[src/rtl/trigger2.sv]
// Gated set/reset trigger: per-bit bistable with edge-triggered, gate-qualified
// AC set/reset and level-sensitive active-low DC set/reset overrides.
module trigger2 #(
    parameter int WIDTH = 1
) (
    input  logic             i_clk,
    input  logic             i_rst_n,
    input  logic [WIDTH-1:0] i_set_gate,
    input  logic [WIDTH-1:0] i_ac_set,
    input  logic [WIDTH-1:0] i_dc_set,
    input  logic [WIDTH-1:0] i_reset_gate,
    input  logic [WIDTH-1:0] i_ac_reset,
    input  logic [WIDTH-1:0] i_dc_reset,
    output logic [WIDTH-1:0] o_out,
    output logic [WIDTH-1:0] o_nout
);

    logic [WIDTH-1:0] q_r;
    logic [WIDTH-1:0] ps_r;
    logic [WIDTH-1:0] pr_r;
    logic [WIDTH-1:0] set_edge_s;
    logic [WIDTH-1:0] reset_edge_s;
    logic [WIDTH-1:0] q_next_s;

    // Rising-edge detection; the gate must be high in the same cycle as the edge.
    always_comb begin
        set_edge_s   = i_ac_set & ~ps_r & i_set_gate;
        reset_edge_s = i_ac_reset & ~pr_r & i_reset_gate;
    end

    // Per-bit next state: DC reset, DC set, simultaneous AC toggle, AC set, AC reset, hold.
    always_comb begin
        q_next_s = q_r;
        for (int i = 0; i < WIDTH; i++) begin
            if (!i_dc_reset[i]) begin
                q_next_s[i] = 1'b0;
            end else if (!i_dc_set[i]) begin
                q_next_s[i] = 1'b1;
            end else if (set_edge_s[i] && reset_edge_s[i]) begin
                q_next_s[i] = ~q_r[i];
            end else if (set_edge_s[i]) begin
                q_next_s[i] = 1'b1;
            end else if (reset_edge_s[i]) begin
                q_next_s[i] = 1'b0;
            end else begin
                q_next_s[i] = q_r[i];
            end
        end
    end

    // State and edge history; history loads current inputs in reset so held-high levels are not edges.
    always_ff @(posedge i_clk) begin
        if (!i_rst_n) begin
            q_r  <= '0;
            ps_r <= i_ac_set;
            pr_r <= i_ac_reset;
        end else begin
            q_r  <= q_next_s;
            ps_r <= i_ac_set;
            pr_r <= i_ac_reset;
        end
    end

    assign o_out  = q_r;
    assign o_nout = ~q_r;

endmodule

[config.mk]
export PLATFORM = ihp-sg13g2
export DESIGN_NAME = trigger2
export DESIGN_NICKNAME = d
export VERILOG_FILES = /design/src/rtl/trigger2.sv
export SDC_FILE = /design/constraint.sdc
export NUM_CORES = 1
export LEC_CHECK = 0
export BUFFER_PORTS_ARGS = -buffer_cell sg13g2_buf_4
export CORE_AREA = 22 22 85 88
export CTS_BUF_LIST = sg13g2_buf_8
export DETAILED_ROUTE_END_ITERATION = 6
export DIE_AREA = 0 0 107 110
export PLACE_DENSITY = 0.31
export SYNTH_ARGS = -nofsm -noshare
export SYNTH_HDL_FRONTEND = slang
export SYNTH_SLANG_ARGS = --single-unit
[constraint.sdc]
create_clock -name i_clk -period 1 [get_ports i_clk]
set_input_delay 0.1 -clock i_clk [delete_from_list [all_inputs] [get_ports i_clk]]
set_output_delay 0.1 -clock i_clk [all_outputs]
set_load 0.02 [all_outputs]
[ihp-sg13g2_excerpts/config.mk]
# From ihp-sg13g2/config.mk (excerpt)
# A value set with ?= is a default, which the design's own settings replace.
export DONT_USE_CELLS += \
sg13g2_lgcp_1 \
sg13g2_sighold \
sg13g2_slgcp_1 \
sg13g2_dfrbp_2
export IO_PLACER_V ?= Metal2
export IO_PLACER_H ?= Metal3
export MIN_ROUTING_LAYER    ?= Metal2
export MAX_ROUTING_LAYER    ?= Metal5
[ihp-sg13g2_excerpts/tech.lef]
# From ihp-sg13g2/lef/sg13g2_tech.lef (excerpt)
LAYER Metal2
  TYPE ROUTING ;
  DIRECTION VERTICAL ;
  PITCH 0.48 ;
  WIDTH 0.20 ;
END Metal2
LAYER Metal3
  TYPE ROUTING ;
  DIRECTION HORIZONTAL ;
  PITCH 0.42 ;
  WIDTH 0.20 ;
END Metal3
LAYER Metal4
  TYPE ROUTING ;
  DIRECTION VERTICAL ;
  PITCH 0.48 ;
  WIDTH 0.20 ;
END Metal4
LAYER Metal5
  TYPE ROUTING ;
  DIRECTION HORIZONTAL ;
  PITCH 0.42 ;
  WIDTH 0.20 ;
END Metal5
# From ihp-sg13g2/lef/sg13g2_stdcell.lef (excerpt)
SITE CoreSite
  CLASS CORE ;
  SIZE 0.48 BY 3.78 ;
END CoreSite
[ihp-sg13g2_excerpts/setRC.tcl]
# From ihp-sg13g2/setRC.tcl (excerpt)
# kohm/um and pF/um, for estimates until the routed wires are extracted.
set_layer_rc -layer Metal2 -resistance 2.53519E-03 -capacitance 1.69121E-04
set_layer_rc -layer Metal3 -resistance 1.54329E-03 -capacitance 1.82832E-04
set_layer_rc -layer Metal4 -resistance 6.31424E-04 -capacitance 1.66454E-04
set_layer_rc -layer Metal5 -resistance 6.84051E-04 -capacitance 8.57431E-05
set_wire_rc -signal -resistance 2.07259E-03 -capacitance 1.73072E-04
set_wire_rc -clock -resistance 2.48603E-03 -capacitance 1.44812E-04
[ihp-sg13g2_excerpts/cells.lib]
/* Excerpt of the cell library that the flow read, with its values unchanged. Cells: for some kinds
   of gate, the type with the most total area after synthesis of run 1. Some cells of the worst
   setup path after synthesis of run 1 are included. Delay tables are given for some arcs of that
   path, cut to the rows and columns near its slews and loads. Where several tables fit an arc's
   edges, the slowest sets its delay; tables that set no delay on this path are left out. Further
   tables are examples, with their first few index points only. Everything else is left out. */
/* ihp-sg13g2/lib/sg13g2_stdcell_typ_1p20V_25C.lib */
library (sg13g2_stdcell_typ_1p20V_25C) {
  delay_model : table_lookup;
  capacitive_load_unit (1,pf);
  leakage_power_unit : "1pW";
  time_unit : "1ns";
  voltage_unit : "1V";
  nom_temperature : 25;
  nom_voltage : 1.2;
  operating_conditions (sg13g2_stdcell_typ_1p20V_25C) {
    process : 1;
    temperature : 25;
    voltage : 1.2;
  }
  lu_table_template (TIMING_DELAY_7x7ds1) {
    variable_1 : input_net_transition;
    variable_2 : total_output_net_capacitance;
  }
  power_lut_template (passive_POWER_7x1ds1) {
    variable_1 : input_transition_time;
  }
  cell (sg13g2_a221oi_1) {
    area : 14.5152;
    cell_leakage_power : 157.856;
    pin (Y) {
      direction : "output";
      function : "!((A1*A2)+(B1*B2)+C1)";
      max_capacitance : 0.3;
      timing () {
        related_pin : "A2";
        timing_sense : negative_unate;
        timing_type : combinational;
        when : "(A1 * B1 * !B2 * !C1)";
        cell_rise (TIMING_DELAY_7x7ds1) {
          index_1 ("0.0186, 0.0966");
          index_2 ("0.001, 0.0234, 0.039");
          values ( \
            "0.118621, 0.318279, 0.455509", \
            "0.148888, 0.349803, 0.48724" \
          );
        }
      }
    }
    pin (A1) {
      direction : "input";
      capacitance : 0.00296655;
    }
    pin (A2) {
      direction : "input";
      capacitance : 0.00300247;
    }
    pin (B1) {
      direction : "input";
      capacitance : 0.00292453;
    }
    pin (B2) {
      direction : "input";
      capacitance : 0.00302059;
    }
    pin (C1) {
      direction : "input";
      capacitance : 0.0028559;
    }
  }
  cell (sg13g2_dfrbpq_1) {
    area : 48.9888;
    cell_leakage_power : 510.516;
    pin (Q) {
      direction : "output";
      function : "IQ";
      max_capacitance : 0.3;
      timing () {
        related_pin : "CLK";
        timing_sense : non_unate;
        timing_type : rising_edge;
        cell_rise (TIMING_DELAY_7x7ds1) {
          index_1 ("0.0186, 0.0966");
          index_2 ("0.0234, 0.039");
          values ( \
            "0.221556, 0.264872", \
            "0.259702, 0.303134" \
          );
        }
      }
    }
    pin (CLK) {
      direction : "input";
      capacitance : 0.00276968;
      internal_power () {
        rise_power (passive_POWER_7x1ds1) {
          index_1 ("0.0186, 0.0966");
          values ( \
            "0.0110468, 0.0106605" \
          );
        }
      }
    }
    pin (D) {
      direction : "input";
      capacitance : 0.00141962;
    }
    pin (RESET_B) {
      direction : "input";
      capacitance : 0.00508666;
    }
    ff (IQ,IQN) {
      clear : "RESET_B'";
      clocked_on : "CLK";
      next_state : "D";
    }
  }
  cell (sg13g2_nand3b_1) {
    area : 12.7008;
    cell_leakage_power : 134.524;
    pin (Y) {
      direction : "output";
      function : "!(!A_N*B*C)";
      max_capacitance : 0.3;
    }
    pin (A_N) {
      direction : "input";
      capacitance : 0.00222256;
    }
    pin (B) {
      direction : "input";
      capacitance : 0.00297309;
    }
    pin (C) {
      direction : "input";
      capacitance : 0.00298984;
    }
  }
  cell (sg13g2_nor2_1) {
    area : 7.2576;
    cell_leakage_power : 82.9235;
    pin (Y) {
      direction : "output";
      function : "!(A+B)";
      max_capacitance : 0.3;
      timing () {
        related_pin : "A";
        timing_sense : negative_unate;
        timing_type : combinational;
        cell_fall (TIMING_DELAY_7x7ds1) {
          index_1 ("0.0966, 0.174");
          index_2 ("0.001, 0.0234");
          values ( \
            "0.0514367, 0.123247", \
            "0.0665129, 0.158645" \
          );
        }
      }
    }
    pin (A) {
      direction : "input";
      capacitance : 0.00304068;
    }
    pin (B) {
      direction : "input";
      capacitance : 0.00291906;
    }
  }
}
# After elaboration in Yosys (flattened, before gate mapping)
# Index checks and enable logic that the tools add are counted.
# totals
out_inout_bits,2
input_bits,8
wordCells,17
register_bits,3
# classes
bitwise_logic,7
n_mux,4
reduce_logical,2
n_eq_ne,1
# op_table
operator,count
1-bit AND,4
1-bit two-way mux,4
4-bit by 1-bit != test with 1-bit output (second input constant),1
1-bit inverter,3
2-bit AND reduction,1
1-bit logical AND,1

# Longest topological paths before layout
# Gate-level depths: netlist of run 1.
# depth
ltp_word,7
ltp_mapped,3
ltp_nobuf,3

# Worst setup path after synthesis of run 1
# No wires, ideal clock.
# synth_timing
path_kind,register -> register
startpoint,"register q_r, in the netlist o_out"
endpoint,"register q_r, in the netlist o_out"
setup_time_ns,0.123
required_ns,0.877
t_arrival_ns,0.493
setup_slack_ns,0.385
synth_period_minus_slack_ns,0.615
n_path_buf,0
path_stages_with_launch,4
cell_sequence,dfrbpq_1 > nor2_1 > a221oi_1 > nor2_1
# synth_via
elab_chain_cells,3
# synth_lines
item,line,rtl
"start, declared",18,logic [WIDTH-1:0] q_r;
"start signal, assigned",58,q_r <= q_next_s;
1-bit inverter,40,q_next_s[i] = ~q_r[i];
1-bit two-way mux,39,end else if (set_edge_s[i] && reset_edge_s[i]) begin
1-bit two-way mux,37,end else if (!i_dc_set[i]) begin
# No other way between the ends.
# A chain may end at the register's enable or synchronous reset.

# Worst setup path in the final report of run 1
# layout_timing
startpoint,register pr_r
endpoint,"register q_r, in the netlist o_out"
# layout_via
elab_chain_cells,6
word_cells_on_any_way,7
classes_between,1 x eq/ne; 2 x mux; 3 x bitwise; 1 x reduce/logical
# layout_lines
item,line,rtl
"start, declared",20,logic [WIDTH-1:0] pr_r;
"start signal, assigned",56,pr_r <= i_ac_reset;
"start signal, assigned",60,pr_r <= i_ac_reset;
1-bit inverter *,28,reset_edge_s = i_ac_reset & ~pr_r & i_reset_gate;
1-bit AND * (2 in series),28,
1-bit logical AND,39,
1-bit two-way mux,39,
1-bit two-way mux,37,
# Mark *: on every way between the ends. The rest lies on a longest branch, timed or not.

# The excerpt's cells in the synthesized netlist of run 1
# synth_cell_usage
cell_type,count,area_um2
dfrbpq_1,3,147.0
a221oi_1,1,14.5
nor2_1,2,14.5
nand3b_1,1,12.7
types not in the excerpt (4),5,34.5
all cells,12,223.2

# Slew, load and delay along the worst setup path after synthesis of run 1
# No wires, ideal clock.
# synth_path_start
path_kind,register -> register
launch_clk_at_ns,0.0000
# synth_arcs
cell_type,pins,edge_in_out,input_transition_ns,fanout,load_pF,arc_delay_ns
dfrbpq_1,CLK to Q,rise to rise,0.0000,4,0.0290,0.2280
nor2_1,A to Y,rise to fall,0.1256,1,0.0030,0.0640
a221oi_1,A2 to Y,fall to rise,0.0404,1,0.0030,0.1450
nor2_1,A to Y,rise to fall,0.1106,1,0.0014,0.0556
# synth_path_end
t_arrival_ns,0.4927
required_ns,0.8774
setup_slack_ns,0.3847

==> run summary, run 1 <==
The longest clock path from root to sink contains 2 buffers. The routed length on Metal3 was 202 um. The core region is 4040 um2. The initial antenna violation count came out at 0. Setup repair after global routing left no endpoint under its margin. Static timing analysis puts the maximum clock frequency at 1.68 GHz. Fraction of power consumed by sequential logic: 0.354.

For the number of sinks on the clock net, the log shows 3. Internal power: 0.408 mW. Count of synthesis-stage warnings from yosys: 1.

The floorplan has 17 rows. The DRC marker count from the first detailed-route iteration was 2; the share of power burned in the clock network was 0.584. In this run, post-CTS hold repair placed 0 buffers. The logs give 0.659 for the part of the Yosys area used for sequential elements and 0 for the diode insertion count for antenna repair.

The average instance in the mapped netlist occupies 18.6 um2. The logs give 115 for the via count of the first global-routing pass and 0.0759 ns for the tightest hold margin. Counting I/O delays and the setup requirement, the final critical path takes 0.597 ns. Area share of the leading cell type in the synthesized netlist: 0.659. The startpoint type of the worst setup path was a flip-flop.

The worst path buffer plus inverter count was 0; the final-layout fill cell count was 316. For the number of buffers added by the clock tree synthesis step, the log shows 3. For this design the top-level I/O count stands at 10. The worst endpoint required time was 1.00 ns; the final routed wirelength across all metal layers was 605 um.

Across the VDD grid, the largest voltage drop is 3110 uV. The mapped netlist covers 223 um2. The switching share of power was 0.140. The largest total area in the synthesized netlist belongs to sg13g2_dfrbpq_1. Dividing the detail-routed via count by the number of cells gives 3.41. In this run the tool buffered the top-level ports with 9 buffer cells.

Entering global routing, the biggest net connects 5 pins. CTS placed an instance of sg13g2_buf_8 at the clock tree root. The first global-routing pass estimated 864 um of wire.

The finished cells cover 445 um2. The worst clock skew is 0.000659 ns, and the number of violations of the max-capacitance limit is 0. The tools report the latest clock arrival within the worst-skew pair as 0.12 ns. The H-tree depth reported by CTS was 1; the overflow left after global routing was 0. The run finished with clean final reports.

Final period utilization: 0.597. Walking the worst path, the cells encountered are nand3b_1 > a221oi_1 > nor2_1. The worst setup path is captured at a flip-flop. Once the clock tree was built, the setup fixing pass inserted 0 buffers.

The number of max-fanout violations in the final report came out at 0. In the final design database the tool counted 36 nets. For the area occupied by multi-input gates, the log shows 58.1 um2.

Ranked by instance count, the synthesized netlist is headed by sg13g2_dfrbpq_1, sg13g2_inv_1, sg13g2_nor2_1. By area the synthesized netlist is led by sg13g2_dfrbpq_1, sg13g2_a221oi_1, sg13g2_nor2_1. Master of the slowest instance on the critical path: sg13g2_dfrbpq_1.

The area growth from synthesis to layout is 99.2%. The synthesized design contains 3 register bits. The tools report the number of pins exceeding their max-slew limit in the final report as 0. The overall die height works out to 110 um. The highest fanout seen on the critical path was 1.

Broken down by cell family, the worst path's largest delay share belongs to simple AND/OR/NAND/NOR gates. At the pin with the least slew margin, the transition time is 0.128 ns. On the worst path, the slowest cell contributes a delay of 0.16 ns.

The run gives 0 as the number of well taps. The number of instances resized during post-cts repair came out at 0. The floorplan die width is 107 um. The setup path with the least slack is of type flip-flop to flip-flop. The number of failing hold endpoints at the final stage came out at 0.

Yosys instantiated no cell more often than sg13g2_dfrbpq_1. For this design the ratio of total power to cell area is 1070 nW/um2. Once placement finished, the instance area stood at 368 um2.

The floorplan step defined a die boundary enclosing 11800 um2. Setup violations remaining at the end of the flow were counted as 0. Synthesis produced a netlist whose cell count is 12. The run gives 0.59 ns as the data arrival time of the worst path.

The register clock-pin slew on the reported worst setup and hold paths came out at 0.02 ns. TritonCTS built the clock tree. The most used flip-flop cell after synthesis is sg13g2_dfrbpq_1.

In this run the power spent charging and discharging nets is 0.0664 mW. The share of power burned in combinational logic was 0.062; the remaining antenna violation count was 0. The fraction of layout instances using a drive strength above 1 came out at 0.444. For this block, wires on Metal2 add up to 402 um.

Dividing the detail-routed wire length by the instance count gives 22.4 um. Across all layers, the routed design uses 92 vias. The effective utilization at floorplan was 0.0552. Registers take 147 um2. Before antenna repair, the detailed router went through 3 iterations. The congestion estimate from routability-driven global placement came to 0.474. For this run, design rule violations remaining after detail routing come to 0. The tightest min-delay check is of the primary input to flip-flop type. The relative max-transition margin was 0.949. The analysis attributes to cell leakage a power of 226 nW.

Sum of negative setup slack: 0 ns. After detailed routing, the Metal4 layer carries 0 um of wire. The tools report the number of different library cells in the post-synthesis netlist as 8.

The overall track demand over capacity in global routing is 0.00926.
[cell usage in the layout, fill, tap and decap left out, drive strengths merged]
cell and instances:
nor2 2, a221oi 1, and2 1, nand3b 1, dfrbpq 3, inv 3, buf 12, tiehi 3
nand2 1
[flip-flops by register name, summed over array words and instances, names as in the netlist]
signal  count
o_out       1
ps_r        1
pr_r        1
[logic make-up after synthesis]
| group | Yosys count | synth area share |
|---|---|---|
| flip-flops | 3 | 0.659 |
| AND/OR/NAND/NOR | 5 | 0.195 |
| AO/OA/AOI/OAI | 1 | 0.0650 |
| other | 1 | 0.0325 |
| buffers and inverters | 2 | 0.0488 |
[power groups by stage]
stage | registers, mW | logic (mW) | clock network (mW)
6_report | 0.168 | 0.0292 | 0.277
5_1_grt | 0.168 | 0.0318 | 0.290
4_1_cts | 0.168 | 0.0300 | 0.282
3_5_place_dp | 0.169 | 0.0300 | 0
3_3_place_gp | 0.169 | 0.0298 | 0
2_1_floorplan | 0.170 | 0.00742 | 0
[routing by layer]
metal   up-vias  track usage  part of all wire
Metal2       26       0.0229              0.66
Metal4        0            0                 0
Metal3        0       0.0150              0.33
Metal1       66            -                 -
Metal5        -            0                 0
[path summary, 6_finish.rpt]
path	start	to	slack [ns]	cells after the start
setup / recovery	pr_r	o_out	0.40	3
hold / removal	i_ac_set	ps_r	0.08	1
setup reg to reg	pr_r	o_out	0.40	3
hold reg to reg	o_out	o_out	0.39	2
[per-stage QoR]
stage | utilization | power, mW | worst slack, ns | std cells
after floorplan | - | 0.177 | 0.385 | 14
after CTS | 0.110 | 0.481 | 0.373 | 27
final | 0.110 | 0.475 | 0.403 | 27
after detailed placement | 0.0912 | 0.199 | 0.376 | 23
after global routing | 0.110 | 0.491 | 0.346 | 27
after global placement | 0.0912 | 0.199 | 0.369 | 23
[layout make-up]
class                   instances  area share
clock inverters                 1      0.0122
inverters                       2      0.0245
clock buffers                   3       0.159
flip-flops and latches          3       0.331
multi-input cells               6       0.131
tie cells                       3      0.0490
repair buffers                  9       0.294
No activity file was read; power rests on OpenSTA's default activity.
==> inputs of run 2 (changes only) <==
==> constraint.sdc (replaced) <==
create_clock -name i_clk -period 0.8 [get_ports i_clk]
set_input_delay 0.08 -clock i_clk [delete_from_list [all_inputs] [get_ports i_clk]]
set_output_delay 0.08 -clock i_clk [all_outputs]
set_load 0.02 [all_outputs]
==> run 2 against run 1 <==
Count of clock-buffer cells in the layout unchanged. Fmax down 0.18%. Power up 25%. Die area unchanged. Register-to-register slack worse by 0.20 ns. Wire length down 0.99%. Critical path depth unchanged. Global-route usage about the same.
==> run summary, run 2 (same netlist as run 1, synthesis figures left out) <==
The number of failing hold endpoints at the final stage is 0 (unchanged). The setup slack after layout was 0.202 ns (-0.201 ns). The most common cell after layout, fill and taps aside was sg13g2_buf_4.

The kind of cell with the highest combined delay on the critical path was simple AND/OR/NAND/NOR gates. Data arrival time of the worst path: 0.60 ns (about the same). The achievable clock frequency is 1.67 GHz (-0.18%). The tools report the number of pins exceeding their max-slew limit in the final report as 0 (unchanged). The overall die height is 110 um (unchanged), and the worst endpoint required time is 0.80 ns (-0.20 ns).

The effective utilization at floorplan was 0.0552 (unchanged); the number of buffers added to fix hold violations after cts was 0 (unchanged). Synthesis-to-layout area growth: 99.2% (unchanged). Post-CTS repair timing setup buffer count: 0 (unchanged). The timing startpoint of the critical path is pr_r. The number of violations of the max-capacitance limit is 0 (unchanged).

The number of sinks on the clock net is 3 (unchanged), and the number of iterations in the first detailed-routing pass is 4 (+1). The global-route Metal2 utilization was 0.0241 (+0.00123). In this run the most critical hold path is launched from i_ac_reset.

The number of buffers added on ports was 9 (unchanged); the worst supply voltage drop on vdd was 3450 uV (+11%). Number of top-level pins: 10 (unchanged). In this run the critical register-to-register path is launched from pr_r. The slew at the pin with the worst max-slew slack works out to 0.128 ns (-0.000247 ns). The post-detailed-route DRC marker count was 0 (unchanged).

The library cells used most frequently in the layout, excluding fill and tap cells, are sg13g2_buf_4, sg13g2_inv_1, sg13g2_buf_8, sg13g2_dfrbpq_1, sg13g2_tiehi. The number of well taps is 0 (unchanged). On the critical path, the stage with the largest delay is an instance of sg13g2_dfrbpq_1.

Setup repair after global routing left no endpoint under its margin. The tools report the latest clock arrival within the worst-skew pair as 0.12 ns (about the same). The count of nets after finishing came out at 36 (unchanged). The diode insertion count for antenna repair is 0 (unchanged), and the placeable core area is 4040 um2 (unchanged). After global routing, the most crowded layer is Metal2.

The via count of the first global-routing pass was 107 (-7.0%). The total power is 0.592 mW (+25%). The power per unit of standard cell area was 1330 nW/um2 (+25%); the detail-routed net length per standard cell was 22.2 um (-0.99%).

The tools report the worst clock skew as 0.000726 ns (+0.0000672 ns). Master cell of the clock root buffer: sg13g2_buf_8. The run gives 224 nW (-0.70%) as the static power due to leakage. The initial antenna violation count is 0 (unchanged).

Walking the worst path, the cells encountered are nand3b_1 > a221oi_1 > nor2_1. The highest fanout seen on the critical path is 1 (unchanged), and the DRC marker count from the first detailed-route iteration is 3 (+1). The run gives 1 (unchanged) as the H-tree depth reported by CTS. For the number of instances resized during post-cts repair, the log shows 0 (unchanged). The maximum number of pins on one net before global-route repair is 5 (unchanged). The flow ran to the end, and the final reports show no timing, DRC or antenna violations. The number of buffers added by the clock tree synthesis step is 3 (unchanged). The tools report the startpoint type of the worst setup path as a flip-flop. The Metal4 track demand over resource in global routing was 0 (unchanged); the final period utilization was 0.747 (+0.151). The number of setup violations in the final report was 0 (unchanged). STA classifies the critical path endpoint as a flip-flop. By startpoint and endpoint, the worst setup path is classified as flip-flop to flip-flop. The tools report the remaining antenna violation count as 0 (unchanged).

Vias per cell: 3.48 (+2.2%). The tightest min-delay check is of the primary input to flip-flop type. The logs give 0 ns (unchanged) for the sum of negative setup slack and 0.949 (about the same) for the relative max-transition margin. The register clock-pin slew on the reported worst setup and hold paths works out to 0.02 ns (about the same). The overall via count from detail_route is 94 (+2.2%). The utilization after layout came out at 0.110 (unchanged).

The floorplan die area was 11800 um2 (unchanged). The logs give 0.474 (about the same) for the placer congestion estimate and 885 um (+2.4%) for the first-pass GRT wire length. TritonCTS built the clock tree. The run gives 599 um (-0.99%) as the final routed wirelength across all metal layers. The floorplan die width is 107 um (unchanged), and the total number of placement rows is 17 (unchanged).

The number of buffers on the longest clock path came out at 2 (unchanged). The biggest cell delay along the critical path came out at 0.16 ns (about the same). Metal3 track demand over resource: 0.0153 (+0.000318). The overall track demand over capacity in global routing was 0.00961 (+0.000359); the minimum setup slack after placement was 0.174 ns (-0.202 ns). The fraction of layout instances using a drive strength above 1 is 0.444 (unchanged), and the overflow left after global routing is 0 (unchanged). The worst path buffer plus inverter count is 0 (unchanged). The tools report the number of max-fanout violations in the final report as 0 (unchanged). The final critical-path required period came out at 0.598 ns (+0.00105 ns).
==> run 2: cell type report <==
cell class | count | area, um2
flip-flops and latches | 3 | 147
fillers | 320 | 3600
clock buffers | 3 | 70.8
multi-input cells | 6 | 58.1
repair buffers | 9 | 131
inverters | 2 | 10.9
clock inverters | 1 | 5.44
tie cells | 3 | 21.8
==> run 2: where the power goes <==
part | switching (mW) | internal (mW) | total (mW)
clock | 0.0679 | 0.278 | 0.346
sequential | 0.00213 | 0.208 | 0.210
combinational | 0.0118 | 0.0245 | 0.0363
total | 0.0819 | 0.510 | 0.592
==> run 2: final timing paths <==
path,endpoint,slack [ns],cells past startpoint
worst max register to register,o_out,0.20,3
worst min-delay path,pr_r,0.06,1
worst min register to register,o_out,0.39,2
worst max-delay path,o_out,0.20,3
==> run 2: routing by layer <==
| metal | wire length (um) | up-vias |
|---|---|---|
| Metal5 | 0 | - |
| Metal4 | 0 | 0 |
| Metal3 | 194 | 0 |
| Metal2 | 405 | 27 |
| Metal1 | - | 67 |
==> run 2: worst reg2reg max path, stage delays in order, from the launching register on <==
cell and delay (ns):
sg13g2_dfrbpq_1 0.16, sg13g2_nand3b_1 0.11, sg13g2_a221oi_1 0.15, sg13g2_nor2_1 0.06
==> run 2: metrics by stage <==
step	instances	instance area, um2	hold slack, ns
floorplan	14	238	0.112
CTS	27	445	0.0533
detailed placement	23	368	0.177
global placement	23	368	0.177
global route	27	445	0.0525
finish	27	445	0.0557
